This run uses the ASAP7 PDK with modified .lib files. The gates' delay, capacitance and power values were changed, so the results differ from those of the original ASAP7. The other PDK files (.lef, .gds, wire RC) are unchanged.

[config.mk]
export PLATFORM = asap7
export DESIGN_NAME = regfile_mp
export DESIGN_NICKNAME = d
export VERILOG_FILES = /design/src/rtl/regfile_pkg.sv /design/src/rtl/rf_read_port.sv /design/src/rtl/regfile_mp.sv
export SDC_FILE = /design/constraint.sdc
export NUM_CORES = 1
export LEC_CHECK = 0
export BUFFER_PORTS_ARGS = -buffer_cell BUFx2_ASAP7_75t_R
export CORE_UTILIZATION = 40
export CORNER = TC
export DETAILED_ROUTE_END_ITERATION = 16
export PLACE_DENSITY = 0.58
export SETUP_SLACK_MARGIN = 5.0
export SLEW_MARGIN = 0
export SYNTH_ARGS = -nofsm -noshare
export SYNTH_HDL_FRONTEND = slang
export SYNTH_SLANG_ARGS = --single-unit
export TC_NLDM_LIB_FILES = /design/modified/asap7sc7p5t_AO_RVT_TT_nldm_211120.lib /design/modified/asap7sc7p5t_INVBUF_RVT_TT_nldm_220122.lib /design/modified/asap7sc7p5t_OA_RVT_TT_nldm_211120.lib /design/modified/asap7sc7p5t_SIMPLE_RVT_TT_nldm_211120.lib /design/modified/asap7sc7p5t_SEQ_RVT_TT_nldm_220123.lib
[constraint.sdc]
# times in ps, capacitances in fF
create_clock -name clk -period 527 [get_ports clk]
set_input_delay 158.1 -clock clk [delete_from_list [all_inputs] [get_ports clk]]
set_output_delay 158.1 -clock clk [all_outputs]
set_load 1 [all_outputs]
[src/rtl/regfile_pkg.sv]
// Shared types, defaults and helpers for the multi-port integer register file.
// Optional same-cycle write bypass is selected with REGFILE_BYPASS_EN.
package regfile_pkg;

    localparam int unsigned XLEN_DEF     = 32;
    localparam int unsigned NUM_REGS_DEF = 32;

    typedef enum logic {
        CLEAR,
        RUN
    } st_e;

    // True when addr names an existing register (handles non power-of-two counts).
    function automatic logic rf_in_range(input logic [31:0] addr, input int unsigned n);
        return addr < n;
    endfunction

endpackage

[src/rtl/rf_read_port.sv]
// One combinational read port: zero/range/ready gating plus optional WB bypass.
// Bypass path exists only when REGFILE_BYPASS_EN is defined.
module rf_read_port
    import regfile_pkg::*;
#(
    parameter int unsigned XLEN     = XLEN_DEF,
    parameter int unsigned NUM_REGS = NUM_REGS_DEF,
    parameter int unsigned AW       = $clog2(NUM_REGS)
) (
`ifdef REGFILE_BYPASS_EN
    input  logic            byp_en,
    input  logic [AW-1:0]   waddr,
    input  logic [XLEN-1:0] wdata,
`endif
    input  logic            ready,
    input  logic [AW-1:0]   raddr,
    input  logic [XLEN-1:0] regs [NUM_REGS],
    output logic [XLEN-1:0] rdata_c
);

    always_comb begin
        rdata_c = '0;
        if (ready && (raddr != '0) && rf_in_range(32'(raddr), NUM_REGS)) begin
            rdata_c = regs[raddr];
`ifdef REGFILE_BYPASS_EN
            if (byp_en && (raddr == waddr)) begin
                rdata_c = wdata;
            end
`endif
        end
    end

endmodule

[src/rtl/regfile_mp.sv]
// Parametrised ID-stage register file with post-reset clear sequencer and ready handshake.
// Define REGFILE_BYPASS_EN for same-cycle write-to-read forwarding.
module regfile_mp
    import regfile_pkg::*;
#(
    parameter int unsigned XLEN     = XLEN_DEF,
    parameter int unsigned NUM_REGS = NUM_REGS_DEF,
    parameter int unsigned NUM_RD   = 2,
    parameter int unsigned AW       = $clog2(NUM_REGS)
) (
    input  logic                   clk,
    input  logic                   reset,
    input  logic [NUM_RD*AW-1:0]   raddr,
    output logic [NUM_RD*XLEN-1:0] rdata,
    input  logic                   we,
    input  logic [AW-1:0]          waddr,
    input  logic [XLEN-1:0]        wdata,
    output logic                   ready,
    input  logic                   clr_req
);

    localparam logic [AW-1:0] LAST_IDX = AW'(NUM_REGS - 1);

    st_e             state_q, state_d;
    logic [AW-1:0]   clr_idx_q, clr_idx_d;
    logic            ready_q, ready_d;

    logic [XLEN-1:0] mem_q [NUM_REGS];
    logic            wr_en;
    logic [AW-1:0]   wr_addr;
    logic [XLEN-1:0] wr_data;
    logic            wr_ok;

    assign wr_ok = we && ready_q && (waddr != '0) && rf_in_range(32'(waddr), NUM_REGS);
    assign ready = ready_q;

    // Clear sequencer and write-port arbitration; clear has priority over WB writes.
    always_comb begin
        state_d   = state_q;
        clr_idx_d = clr_idx_q;
        ready_d   = ready_q;
        wr_en     = 1'b0;
        wr_addr   = waddr;
        wr_data   = wdata;
        case (state_q)
            CLEAR: begin
                wr_en     = 1'b1;
                wr_addr   = clr_idx_q;
                wr_data   = '0;
                clr_idx_d = clr_idx_q + AW'(1);
                if (clr_idx_q == LAST_IDX) begin
                    ready_d = 1'b1;
                    state_d = RUN;
                end
            end
            RUN: begin
                if (clr_req) begin
                    state_d   = CLEAR;
                    clr_idx_d = AW'(1);
                    ready_d   = 1'b0;
                end else if (wr_ok) begin
                    wr_en = 1'b1;
                end
            end
            default: begin
                state_d = CLEAR;
            end
        endcase
    end

    always_ff @(posedge clk or posedge reset) begin
        if (reset) begin
            state_q   <= CLEAR;
            clr_idx_q <= AW'(1);
            ready_q   <= 1'b0;
        end else begin
            state_q   <= state_d;
            clr_idx_q <= clr_idx_d;
            ready_q   <= ready_d;
        end
    end

    // Storage is deliberately not reset; the clear sequence zeroes it before ready.
    always_ff @(posedge clk) begin
        if (wr_en) begin
            mem_q[wr_addr] <= wr_data;
        end
    end

`ifdef REGFILE_BYPASS_EN
    logic byp_en;
    assign byp_en = wr_ok;
`endif

    for (genvar i = 0; i < int'(NUM_RD); i++) begin : g_rd
        rf_read_port #(
            .XLEN     (XLEN),
            .NUM_REGS (NUM_REGS),
            .AW       (AW)
        ) u_rd (
`ifdef REGFILE_BYPASS_EN
            .byp_en   (byp_en),
            .waddr    (waddr),
            .wdata    (wdata),
`endif
            .ready    (ready_q),
            .raddr    (raddr[i*AW +: AW]),
            .regs     (mem_q),
            .rdata_c  (rdata[i*XLEN +: XLEN])
        );
    end

endmodule

[asap7_excerpts/config.mk]
# Some lines of asap7/config.mk
# The design's config.mk overrides what is set with ?=.
export DONT_USE_CELLS          = *x1p*_ASAP7* *xp*_ASAP7*
export DONT_USE_CELLS          += SDF* ICG*
export PLACE_DENSITY ?= 0.60
export MIN_ROUTING_LAYER       ?= M2
export MIN_CLK_ROUTING_LAYER   ?= M4
export MAX_ROUTING_LAYER       ?= M7
[asap7_excerpts/tech.lef]
# Some lines of asap7/lef/asap7_tech_1x_201209.lef
LAYER M2
  TYPE ROUTING ;
  DIRECTION HORIZONTAL ;
  WIDTH 0.018 ;
  PITCH 0.045 0.036 ;
END M2
LAYER M3
  TYPE ROUTING ;
  DIRECTION VERTICAL ;
  PITCH 0.036 ;
  WIDTH 0.018 ;
END M3
LAYER M4
  TYPE ROUTING ;
  DIRECTION HORIZONTAL ;
  PITCH 0.048 ;
  WIDTH 0.024 ;
END M4
LAYER M5
  TYPE ROUTING ;
  DIRECTION VERTICAL ;
  PITCH 0.048 ;
  WIDTH 0.024 ;
END M5
LAYER M6
  TYPE ROUTING ;
  DIRECTION HORIZONTAL ;
  PITCH 0.064 ;
  WIDTH 0.032 ;
END M6
LAYER M7
  TYPE ROUTING ;
  DIRECTION VERTICAL ;
  PITCH 0.064 ;
  WIDTH 0.032 ;
  TYPE ROUTING ;
  DIRECTION VERTICAL ;
END M7
# Some lines of asap7/lef/asap7sc7p5t_28_R_1x_220121a.lef
SITE asap7sc7p5t
  CLASS CORE ;
  SIZE 0.054 BY 0.270 ;
END asap7sc7p5t
[asap7_excerpts/setRC.tcl]
# Some lines of asap7/setRC.tcl
# kohm/um and fF/um, for estimates until the routed wires are extracted.
set_layer_rc -layer M2 -resistance 4.62311E-02 -capacitance 1.84542E-01
set_layer_rc -layer M3 -resistance 3.63251E-02 -capacitance 1.53955E-01
set_layer_rc -layer M4 -resistance 2.03083E-02 -capacitance 1.89434E-01
set_layer_rc -layer M5 -resistance 1.93005E-02 -capacitance 1.71593E-01
set_layer_rc -layer M6 -resistance 1.18619E-02 -capacitance 1.76146E-01
set_layer_rc -layer M7 -resistance 1.25311E-02 -capacitance 1.47030E-01
set_wire_rc -signal -resistance 3.23151E-02 -capacitance 1.73323E-01
set_wire_rc -clock -resistance 5.13971E-02 -capacitance 1.44549E-01
[asap7_excerpts/modified/cells.lib]
/* Modified .lib (not the original ASAP7 values) */
/* An excerpt, not the whole library; the values are the modified ones that the flow read. It holds,
   for a selection of cell families, the type with the most total area after synthesis. It also
   covers part of the worst setup path after layout. Delay tables are given for some arcs of that
   path, cut to the rows and columns near its slews and loads. Where several tables fit an arc's
   edges, the slowest sets its delay; tables that set no delay on this path are left out. Further
   tables are examples, with their first few index points only. Units and nominal conditions, the
   same in each file, are given once. Everything else is left out. */
/* /design/modified/asap7sc7p5t_AO_RVT_TT_nldm_211120.lib (modified) */
library (asap7sc7p5t_AO_RVT_TT_nldm_211120) {
  delay_model : table_lookup;
  capacitive_load_unit (1,ff);
  leakage_power_unit : "1pW";
  time_unit : "1ps";
  voltage_unit : "1V";
  nom_voltage : 0.7;
  lu_table_template (delay_template_7x7_x1) {
    variable_1 : input_net_transition;
    variable_2 : total_output_net_capacitance;
  }
  cell (AO21x1_ASAP7_75t_R) {
    area : 0.08748;
    leakage_power () {
      value : 148.026;
    }
    pin (Y) {
      direction : output;
      function : "(A1 * A2) + (B)";
      max_capacitance : 46.08;
      timing () {
        related_pin : "A1";
        timing_sense : positive_unate;
        timing_type : combinational;
        cell_rise (delay_template_7x7_x1) {
          index_1 ("5, 10, 20");
          index_2 ("0.72, 1.44, 2.88");
          values ( \
            "11.4434, 13.6894, 17.7707", \
            "12.2038, 14.4487, 18.5263", \
            "13.6005, 15.8478, 19.9337" \
          );
        }
      }
    }
    pin (A1) {
      direction : input;
      capacitance : 0.689471;
      rise_capacitance : 0.689471;
      fall_capacitance : 0.678874;
    }
    pin (A2) {
      direction : input;
      capacitance : 0.706825;
      rise_capacitance : 0.706825;
      fall_capacitance : 0.706316;
    }
    pin (B) {
      direction : input;
      capacitance : 0.707714;
      rise_capacitance : 0.699992;
      fall_capacitance : 0.707714;
    }
  }
}
/* /design/modified/asap7sc7p5t_INVBUF_RVT_TT_nldm_220122.lib (modified) */
library (asap7sc7p5t_INVBUF_RVT_TT_nldm_211120) {
  lu_table_template (delay_template_7x7_x1) {
    variable_1 : input_net_transition;
    variable_2 : total_output_net_capacitance;
  }
  cell (BUFx2_ASAP7_75t_R) {
    area : 0.0729;
    leakage_power () {
      value : 195.089;
    }
    pin (Y) {
      direction : output;
      function : "A";
      max_capacitance : 92.16;
      timing () {
        related_pin : "A";
        timing_sense : positive_unate;
        timing_type : combinational;
        cell_fall (delay_template_7x7_x1) {
          index_1 ("20, 40");
          index_2 ("1.44, 2.88");
          values ( \
            "20.4975, 23.0644", \
            "26.0333, 28.7426" \
          );
        }
      }
    }
    pin (A) {
      direction : input;
      capacitance : 0.614421;
      rise_capacitance : 0.614421;
      fall_capacitance : 0.614364;
    }
  }
  cell (INVx1_ASAP7_75t_R) {
    area : 0.04374;
    leakage_power () {
      value : 83.3888;
    }
    pin (Y) {
      direction : output;
      function : "!A";
      max_capacitance : 46.08;
    }
    pin (A) {
      direction : input;
      capacitance : 0.582732;
      rise_capacitance : 0.582732;
      fall_capacitance : 0.582468;
    }
  }
  cell (INVx4_ASAP7_75t_R) {
    area : 0.08748;
    pin (Y) {
      direction : output;
      function : "!A";
      max_capacitance : 184.32;
      timing () {
        related_pin : "A";
        timing_sense : negative_unate;
        timing_type : combinational;
        cell_fall (delay_template_7x7_x1) {
          index_1 ("40, 80, 160");
          index_2 ("11.52, 23.04");
          values ( \
            "12.1957, 17.495", \
            "16.3723, 23.4504", \
            "21.8031, 31.4581" \
          );
        }
      }
    }
    pin (A) {
      direction : input;
      capacitance : 2.19626;
      rise_capacitance : 2.19593;
      fall_capacitance : 2.19626;
    }
  }
}
/* /design/modified/asap7sc7p5t_OA_RVT_TT_nldm_211120.lib (modified) */
library (asap7sc7p5t_OA_RVT_TT_nldm_211120) {
  lu_table_template (delay_template_7x7_x1) {
    variable_1 : input_net_transition;
    variable_2 : total_output_net_capacitance;
  }
  power_lut_template (power_template_7x7_x1) {
    variable_1 : input_transition_time;
    variable_2 : total_output_net_capacitance;
  }
  cell (OA211x2_ASAP7_75t_R) {
    area : 0.11664;
    leakage_power () {
      value : 129.926;
    }
    pin (Y) {
      direction : output;
      function : "(A1 * B * C) + (A2 * B * C)";
      max_capacitance : 92.16;
      timing () {
        related_pin : "B";
        timing_sense : positive_unate;
        timing_type : combinational;
        when : "(A1 * A2 * C)";
        cell_fall (delay_template_7x7_x1) {
          index_1 ("40, 80, 160, 320");
          index_2 ("1.44, 2.88");
          values ( \
            "28.6367, 31.0187", \
            "36.9946, 39.4426", \
            "49.7262, 52.5037", \
            "68.0844, 71.2674" \
          );
        }
      }
      internal_power () {
        related_pin : "C";
        when : "(!A1 * A2 * B)";
        rise_power (power_template_7x7_x1) {
          index_1 ("5, 10");
          index_2 ("1.44, 2.88");
          values ( \
            "0.187925, 0.194097", \
            "0.185956, 0.192268" \
          );
        }
      }
    }
    pin (A1) {
      direction : input;
      capacitance : 0.605234;
      rise_capacitance : 0.599073;
      fall_capacitance : 0.605234;
    }
    pin (A2) {
      direction : input;
      capacitance : 0.640966;
      rise_capacitance : 0.640647;
      fall_capacitance : 0.640966;
    }
    pin (B) {
      direction : input;
      capacitance : 0.488327;
      rise_capacitance : 0.488327;
      fall_capacitance : 0.480561;
    }
    pin (C) {
      direction : input;
      capacitance : 0.501523;
      rise_capacitance : 0.501523;
      fall_capacitance : 0.490861;
    }
  }
}
/* /design/modified/asap7sc7p5t_SIMPLE_RVT_TT_nldm_211120.lib (modified) */
library (asap7sc7p5t_SIMPLE_RVT_TT_nldm_211120) {
  lu_table_template (delay_template_7x7_x1) {
    variable_1 : input_net_transition;
    variable_2 : total_output_net_capacitance;
  }
  power_lut_template (power_template_7x7_x1) {
    variable_1 : input_transition_time;
    variable_2 : total_output_net_capacitance;
  }
  cell (AND2x2_ASAP7_75t_R) {
    area : 0.08748;
    leakage_power () {
      value : 244.151;
    }
    pin (Y) {
      direction : output;
      function : "(A * B)";
      max_capacitance : 92.16;
    }
    pin (A) {
      direction : input;
      capacitance : 0.488159;
      rise_capacitance : 0.488159;
      fall_capacitance : 0.474804;
    }
    pin (B) {
      direction : input;
      capacitance : 0.531585;
      rise_capacitance : 0.531285;
      fall_capacitance : 0.531585;
    }
  }
  cell (AND4x1_ASAP7_75t_R) {
    area : 0.10206;
    pin (Y) {
      direction : output;
      function : "(A * B * C * D)";
      max_capacitance : 46.08;
      timing () {
        related_pin : "D";
        timing_sense : positive_unate;
        timing_type : combinational;
        cell_fall (delay_template_7x7_x1) {
          index_1 ("5, 10, 20");
          index_2 ("1.44, 2.88, 5.76");
          values ( \
            "15.7282, 19.9077, 27.9039", \
            "17.2276, 21.4025, 29.4048", \
            "20.2742, 24.4548, 32.4496" \
          );
        }
      }
    }
    pin (A) {
      direction : input;
      capacitance : 0.600566;
      rise_capacitance : 0.599398;
      fall_capacitance : 0.600566;
    }
    pin (B) {
      direction : input;
      capacitance : 0.558046;
      rise_capacitance : 0.558046;
      fall_capacitance : 0.546581;
    }
    pin (C) {
      direction : input;
      capacitance : 0.554797;
      rise_capacitance : 0.554797;
      fall_capacitance : 0.541451;
    }
    pin (D) {
      direction : input;
      capacitance : 0.573457;
      rise_capacitance : 0.573457;
      fall_capacitance : 0.56035;
    }
  }
  cell (NAND2x1_ASAP7_75t_R) {
    area : 0.08748;
    leakage_power () {
      value : 87.5861;
    }
    pin (Y) {
      direction : output;
      function : "(!A) + (!B)";
      max_capacitance : 46.08;
      timing () {
        related_pin : "A";
        timing_sense : negative_unate;
        timing_type : combinational;
        cell_rise (delay_template_7x7_x1) {
          index_1 ("5, 10, 20");
          index_2 ("0.72, 1.44");
          values ( \
            "7.67905, 9.87256", \
            "8.94845, 11.214", \
            "11.6555, 13.8783" \
          );
        }
      }
      internal_power () {
        related_pin : "B";
        rise_power (power_template_7x7_x1) {
          index_1 ("5, 10, 20");
          index_2 ("0.72, 1.44, 2.88");
          values ( \
            "0.281148, 0.292332, 0.30139", \
            "0.270087, 0.27885, 0.288985", \
            "0.259145, 0.265813, 0.275912" \
          );
        }
      }
    }
    pin (A) {
      direction : input;
      capacitance : 1.0991;
      rise_capacitance : 1.0991;
      fall_capacitance : 1.05891;
    }
    pin (B) {
      direction : input;
      capacitance : 1.09927;
      rise_capacitance : 1.09762;
      fall_capacitance : 1.09927;
    }
  }
  cell (NOR2x1_ASAP7_75t_R) {
    area : 0.08748;
    leakage_power () {
      value : 106.682;
    }
    pin (Y) {
      direction : output;
      function : "(!A * !B)";
      max_capacitance : 46.08;
      timing () {
        related_pin : "A";
        timing_sense : negative_unate;
        timing_type : combinational;
        cell_rise (delay_template_7x7_x1) {
          index_1 ("5, 10");
          index_2 ("0.72, 1.44, 2.88");
          values ( \
            "7.69181, 10.017, 14.5977", \
            "8.93795, 11.2815, 15.886" \
          );
        }
      }
    }
    pin (A) {
      direction : input;
      capacitance : 1.27173;
      rise_capacitance : 1.22395;
      fall_capacitance : 1.27173;
    }
    pin (B) {
      direction : input;
      capacitance : 1.29182;
      rise_capacitance : 1.29182;
      fall_capacitance : 1.28868;
    }
  }
  cell (OR4x1_ASAP7_75t_R) {
    area : 0.10206;
    leakage_power () {
      value : 153.671;
    }
    pin (Y) {
      direction : output;
      function : "(A) + (B) + (C) + (D)";
      max_capacitance : 46.08;
      timing () {
        related_pin : "C";
        timing_sense : positive_unate;
        timing_type : combinational;
        cell_fall (delay_template_7x7_x1) {
          index_1 ("5, 10, 20");
          index_2 ("0.72, 1.44");
          values ( \
            "21.9436, 24.4226", \
            "22.5835, 25.0666", \
            "23.8167, 26.3091" \
          );
        }
      }
    }
    pin (A) {
      direction : input;
      capacitance : 0.596175;
      rise_capacitance : 0.596175;
      fall_capacitance : 0.592498;
    }
    pin (B) {
      direction : input;
      capacitance : 0.551855;
      rise_capacitance : 0.541074;
      fall_capacitance : 0.551855;
    }
    pin (C) {
      direction : input;
      capacitance : 0.547777;
      rise_capacitance : 0.537029;
      fall_capacitance : 0.547777;
    }
    pin (D) {
      direction : input;
      capacitance : 0.567232;
      rise_capacitance : 0.554792;
      fall_capacitance : 0.567232;
    }
  }
  cell (TIEHIx1_ASAP7_75t_R) {
    area : 0.04374;
    leakage_power () {
      value : 0.745308;
    }
    pin (H) {
      direction : output;
      function : "1";
    }
  }
  cell (XNOR2x2_ASAP7_75t_R) {
    area : 0.16038;
    leakage_power () {
      value : 423.401;
    }
    pin (Y) {
      direction : output;
      function : "(A * B) + (!A * !B)";
      max_capacitance : 92.16;
      timing () {
        related_pin : "A";
        timing_sense : positive_unate;
        timing_type : combinational;
        when : "B";
        cell_rise (delay_template_7x7_x1) {
          index_1 ("5, 10");
          index_2 ("1.44, 2.88, 5.76");
          values ( \
            "12.9596, 15.1467, 18.9027", \
            "13.6429, 15.8297, 19.5864" \
          );
        }
      }
    }
    pin (A) {
      direction : input;
      capacitance : 0.962928;
      rise_capacitance : 0.958709;
      fall_capacitance : 0.962928;
    }
    pin (B) {
      direction : input;
      capacitance : 0.930945;
      rise_capacitance : 0.930945;
      fall_capacitance : 0.827412;
    }
  }
}
/* /design/modified/asap7sc7p5t_SEQ_RVT_TT_nldm_220123.lib (modified) */
library (asap7sc7p5t_SEQ_RVT_TT_nldm_220123) {
  lu_table_template (delay_template_7x7) {
    variable_1 : input_net_transition;
    variable_2 : total_output_net_capacitance;
  }
  power_lut_template (passive_power_template_7x1) {
    variable_1 : input_transition_time;
  }
  cell (DFFHQNx1_ASAP7_75t_R) {
    area : 0.2916;
    leakage_power () {
      value : 294.063;
    }
    pin (QN) {
      direction : output;
      function : "IQN";
      max_capacitance : 46.08;
      timing () {
        related_pin : "CLK";
        timing_sense : non_unate;
        timing_type : rising_edge;
        cell_rise (delay_template_7x7) {
          index_1 ("5, 10");
          index_2 ("0.72, 1.44, 2.88");
          values ( \
            "35.1642, 38.8189, 44.7712", \
            "36.4585, 40.1173, 46.0709" \
          );
        }
      }
    }
    pin (CLK) {
      direction : input;
      capacitance : 0.579178;
      rise_capacitance : 0.57885;
      fall_capacitance : 0.579178;
      internal_power () {
        when : "(!D * !QN)";
        fall_power (passive_power_template_7x1) {
          index_1 ("5, 10, 20");
          values ( \
            "0.585314, 0.581813, 0.575796" \
          );
        }
      }
    }
    pin (D) {
      direction : input;
      capacitance : 0.681763;
      rise_capacitance : 0.681763;
      fall_capacitance : 0.677961;
    }
    ff (IQN,IQNN) {
      clocked_on : "CLK";
      next_state : "!D";
    }
  }
}
The following results are with the modified .lib, not the original.
======== Word level (Yosys, flattened, before mapping) ========
Cells that the tools add are included.
storage, ports and cells
  bits in registers ....................... 1031
  input port bits ......................... 51
  output and inout bits ................... 65
operators by class
  add/subtract/negate cells ............... 1
  magnitude comparators ................... 4
  eq/ne operators ......................... 3
  multiplexer cells ....................... 24
  bitwise logic cells ..................... 4
  reduce and logical (&&, ||, !) cells .... 9
operator list
  cell                                                                  number
  1024-bit bitwise mux                                                  1
  32-bit binary-select mux with 5-bit select                            2
  32-bit two-way mux                                                    8
  32-bit demux with 5-bit select                                        1
  6-bit >= comparator, second input constant                            3
  5-bit NOT with 6-bit output                                           3
  5-bit nonzero test                                                    3
  5-bit two-way mux                                                     2
  5-bit one-hot mux with 2 select lines                                 1
  6-bit by 1-bit < comparator with 1-bit output, second input constant  1
  1-bit two-way mux                                                     6
  1-bit one-hot mux with 2 select lines                                 3
  5-bit by 1-bit adder with 5-bit output, second input constant         1
  5-bit equality test, second input constant                            1
  1-bit logical AND                                                     5
  2-bit != test, second input constant                                  2
  2-bit AND reduction                                                   1
  1-bit NOT                                                             1

======== Longest topological paths before layout ========
  depth in word-level cells ............... 7
  mapped depth ............................ 10
  mapped depth without buffers ............ 6

======== Hierarchy ========
From an unflattened synthesis, not the netlist that was laid out.
unflattened totals
  cell total of the unflattened synthesis .. 8078
  area, all modules ....................... 903.158 µm²
by module, submodules not included
  module        instances  cells each  area an instance (µm²)
  regfile_mp    1          4578        578.199
  rf_read_port  2          1750        162.480

======== Worst setup path before layout ========
Ideal clock, no wire load.
  path type ............................... in2out
  start ................................... input port raddr[1]
  end ..................................... output port rdata[6]
  arrival time ............................ 336.8 ps
  data required time ...................... 368.9 ps
  path slack .............................. 32.1 ps
  cell stages on the path ................. 9
  path buffers ............................ 4
  path through ............................ BUFx3 -> BUFx3 -> BUFx3 -> BUFx3 -> NAND2x1 -> OA211x2 -> OR4x1 -> OA21x2 -> OA211x2
between the ends
  longest elaborated chain between the ends .. 5
  elaborated cells between the ends (all ways) .. 7
ends and longest elaborated chain
  item                                                    RTL line            source
  from (decl)                                             regfile_mp.sv:13    input logic [NUM_RD*AW-1:0] raddr,
  5-bit NOT with 6-bit output (implied by the code)       rf_read_port.sv:24  rdata_c = regs[raddr];
  32-bit binary-select mux with 5-bit select              rf_read_port.sv:24
  32-bit two-way mux (implied by the code) (2 in series)  rf_read_port.sv:24
  32-bit two-way mux (*)                                  rf_read_port.sv:23  if (ready && (raddr != '0) && rf_in_range(32'(raddr), NUM_REGS)) begin
  to (decl)                                               regfile_mp.sv:14    output logic [NUM_RD*XLEN-1:0] rdata,
Mark *: on every way between the ends. The rest lies on a longest branch, timed or not. The select of a mux whose other input is x is not followed.

======== Worst setup path in the final report ========
  start ................................... input port raddr[0]
  end ..................................... output port rdata[19]
The elaborated chain is that of the path after synthesis.

======== Use of the excerpt's cells after synthesis ========
cells by type
  cell type                      number  area of all instances (µm²)
  DFFHQNx1                       1024    298.598
  NAND2x1                        1702    148.891
  OA211x2                        937     109.292
  AO21x1                         426     37.266
  BUFx2                          490     35.721
  NOR2x1                         348     30.443
  INVx1                          540     23.620
  OR4x1                          152     15.513
  AND2x2                         69      6.036
  AND4x1                         28      2.858
  XNOR2x2                        2       0.321
  TIEHIx1                        1       0.044
  types not in the excerpt (21)  1524    164.798
  all cells                      7243    873.400

======== Slew, load and delay along the final worst setup path ========
With extracted wires. A load is pins plus wire; the timer also models wire resistance, so a delay can differ from the table's value at that load.
start of the path
  path type ............................... in2out
  input arrival ........................... 158.1 ps
arcs
  cell type  pins    edges         input wire delay (ps)  input slew (ps)  fanout  load (fF)  cell delay (ps)  output arrival (ps)
  BUFx6f     A -> Y  rise -> rise  0.1                    0.3              7       15.63      13.5             171.7
  INVx4      A -> Y  rise -> fall  11.4                   43.4             14      18.93      13.4             196.5
  AND2x4     B -> Y  fall -> fall  5.2                    28.4             3       4.58       23.5             225.1
  BUFx6f     A -> Y  fall -> fall  0.3                    11.2             26      30.71      17.7             243.1
  OA211x2    B -> Y  fall -> fall  32.7                   105.2            1       0.71       39.7             315.5
  OR4x1      C -> Y  fall -> fall  0.1                    9.3              1       0.64       22.2             337.7
  AND4x1     D -> Y  fall -> fall  0.0                    8.5              1       2.85       20.4             358.2
  BUFx2      A -> Y  fall -> fall  1.0                    20.2             1       1.24       20.2             379.3
end of the path
  arrival time ............................ 379.5 ps
  data required time ...................... 368.9 ps
  path slack .............................. -10.6 ps

The following results are with the modified .lib, not the original.
==> impl_metrics.ini <==
[outcome]
status = finished, violations left
violations = negative setup slack

[detailed_routing]
m3_wirelength_mm = 12.6
drt_wl_total_mm = 27.5
wl_per_cell_um = 3.55
routedLengthm2_mm = 10.7
drc = 0
vias_per_cell = 8.97
drt_iter0_markers = 1786
firstDrtPassIters = 5
dr.max_layer_used = M6
vias = 69600
antenna_left = 0
wl_m4_mm = 3.81

[worst_setup_path]
reg2reg_from = state_q
crit_type = in -> out
worst_setup_path_start_kind = primary input
cp-end-kind = output port
regToRegEndpoint = mem_q[813]
r2r_cells = 7
cpPeakStageDelay_ps = 40
crit_path_top_delay_cell = OA211x2
worstPathCellList = BUFx6f -> INVx4 -> AND2x4 -> BUFx6f -> OA211x2 -> OR4x1 -> AND4x1 -> BUFx2
crit_fanout = 26
worstPathArrival_ps = 379
r2r_setup_slack_ps = 102
required_ps = 369
path_common_cell = BUFx6f

[grt]
grt_max_degree = 65
track_usage = 0.130
grt_pass1_vias = 56300
grt_pass1_wl_mm = 37.3
grt-ovfl-total = 0

[floorplan]
fp.dieW_um = 48.7
initial_core_util = 0.403
die_y_um = 48.7
die_area_um2 = 2370
core_um2 = 2170
io_pins = 116
rows = 172

[clock_network]
insertion_delay_ps = 89
clock_path_buffers = 3
cts_buffers = 56
ctsHoldBuffers = 0
clockRootBuffer = BUFx16f
cts.sinks = 1031
cts.clk_slew.worst_paths_ps = 20
cts_tree = done
htree_levels = 2

[logic_synthesis]
netlist.top_cell.by_area = DFFHQNx1
yosys.area.top_type_share = 0.342
syn_avg_cell_area_um2 = 0.121
netlist_top_cells_area = DFFHQNx1, NAND2x1, OA211x2
synth_top_flop_cell = DFFHQNx1
synth_common_cells = NAND2x1, DFFHQNx1, OA21x2
ys_seq_area_frac = 0.345
ys_async_sr_fraction = 0.00679
yosys_warnings = 1
syn-instance-count = 7243
synth_cell_types = 33
ys_ff_latch = 1031
synth_area_um2 = 873
synth.most_common_cell = NAND2x1

[timing]
slew_viol_final = 0
rsz0062_at_grt = true
hold_ws_ps = 41.8
worstMarginPinSlew_ps = 233
relSlewSlack = 0.270
finalClockSkew_ps = 14.0
period_needed_ps = 538
finalSetupViolCount = 36
finalCritPeriodShare = 1.02
timing.fmax_mhz = 1860
hold_viol = 0
setup_ws_ps = -10.6

[worst_hold_path]
hp-class = reg -> reg
hp-start = mem_q[1017]
hold-path-cell-count = 1
hold_path_end = mem_q[1017]

[final_layout]
diodes = 0
drive_gt1_frac = 0.391
nets = 7339
syn_to_final_growth_pct = 8.78
finalNonFillerCells = 7763
final_util = 0.438

[pwr]
p_per_area_nw_per_um2 = 15000
total_power_uw = 14200
ir_drop_uv = 6080
leakage_uw = 1.03

[place]
dp_hpwl_mm = 17.7
dp.cells = 7533
portBuffers = 115
routabilityCongestion = 0.592

[run]
drv_cap = 0
critical path, delay by kind of cell:
kind / cells / cell delay, ps
AND/OR/NAND/NOR: 3 / 66
buffers and inverters: 4 / 65
AO/OA/AOI/OAI: 1 / 40
layout by cell type (no fill, tap or decap), drive strengths merged:
cell type	synthesis	layout
AND2	70	70
AND3	68	68
AND4	29	29
AND5	5	5
AO21	426	426
AO221	25	25
AO32	13	13
AO33	2	2
AOI21	4	4
AOI22	1	1
BUF	731	779
CKINVDC	0	6
DFFASRHQN	7	7
DFFHQN	1024	1024
INV	541	570
NAND2	1702	1702
NOR2	350	350
OA21	962	962
OA211	937	937
OAI21	24	24
OR2	27	27
OR3	113	113
OR4	152	152
OR5	27	27
TIEHI	1	7
XNOR2	2	2
cell families after synthesis:
family	share of synthesized area
buf+inv	0.105
xor+xnor	0.000367
flops	0.345
other cells	0.0000501
simple gates	0.259
compound gates	0.290
area by class of cell:
class,instances,area (um2)
clock buffers,68,25.6
clock inverters,34,3.63
fillers,10500,1220
inverters,541,24.2
multi-input cells,4939,483
flip-flops and latches,1031,301
well taps,431,12.6
tie cells,7,0.306
repair buffers,711,99.2
repair inverters,1,0.117
per-stage QoR:
| step | setup WS (ps) | setup TNS [ps] | instance area, um2 |
|---|---|---|---|
| after floorplan | 32.1 | 0 | 874 |
| after global placement | -21.9 | -473 | 883 |
| after detailed placement | -21.9 | -448 | 883 |
| after CTS | -0.599 | -1.10 | 929 |
| after global routing | -12.6 | -287 | 950 |
| final | -10.6 | -152 | 950 |
worst max path at each step:
| stage | slack [ps] | cells after the start | to | from |
|---|---|---|---|---|
| global route | -13 | 11 | rdata[8] | raddr[1] |
| floorplan | 32 | 9 | rdata[6] | raddr[1] |
| global placement | -22 | 9 | rdata[26] | raddr[1] |
| CTS | -0.6 | 11 | rdata[19] | raddr[1] |
| detailed placement | -22 | 9 | rdata[26] | raddr[1] |
| finish | -11 | 8 | rdata[19] | raddr[0] |
flip-flops by register name, summed over array words and instances, names as in the netlist:
name and count:
ready 1, clr_idx_q 5, mem_q 1024, state_q 1
power by group:
part	internal, uW	switching [uW]
clock network	1380	991
logic	3460	2580
registers	4570	1260
layer usage:
layer,track usage,up-vias
M1,-,24600
M2,0.331,39300
M3,0.253,5394
M4,0.0363,332
M5,0.0140,6
M6,0,0
M7,0,-
repair_timing:
| action | CTS | global route |
|---|---|---|
| gates cloned | 16 | 34 |
| gates resized for setup | 205 | 254 |
| pin swaps | 32 | 70 |
| endpoints found under the setup margin | 62 | 64 |
| setup buffers | 32 | 48 |
Power figures use the tool's default switching activity.
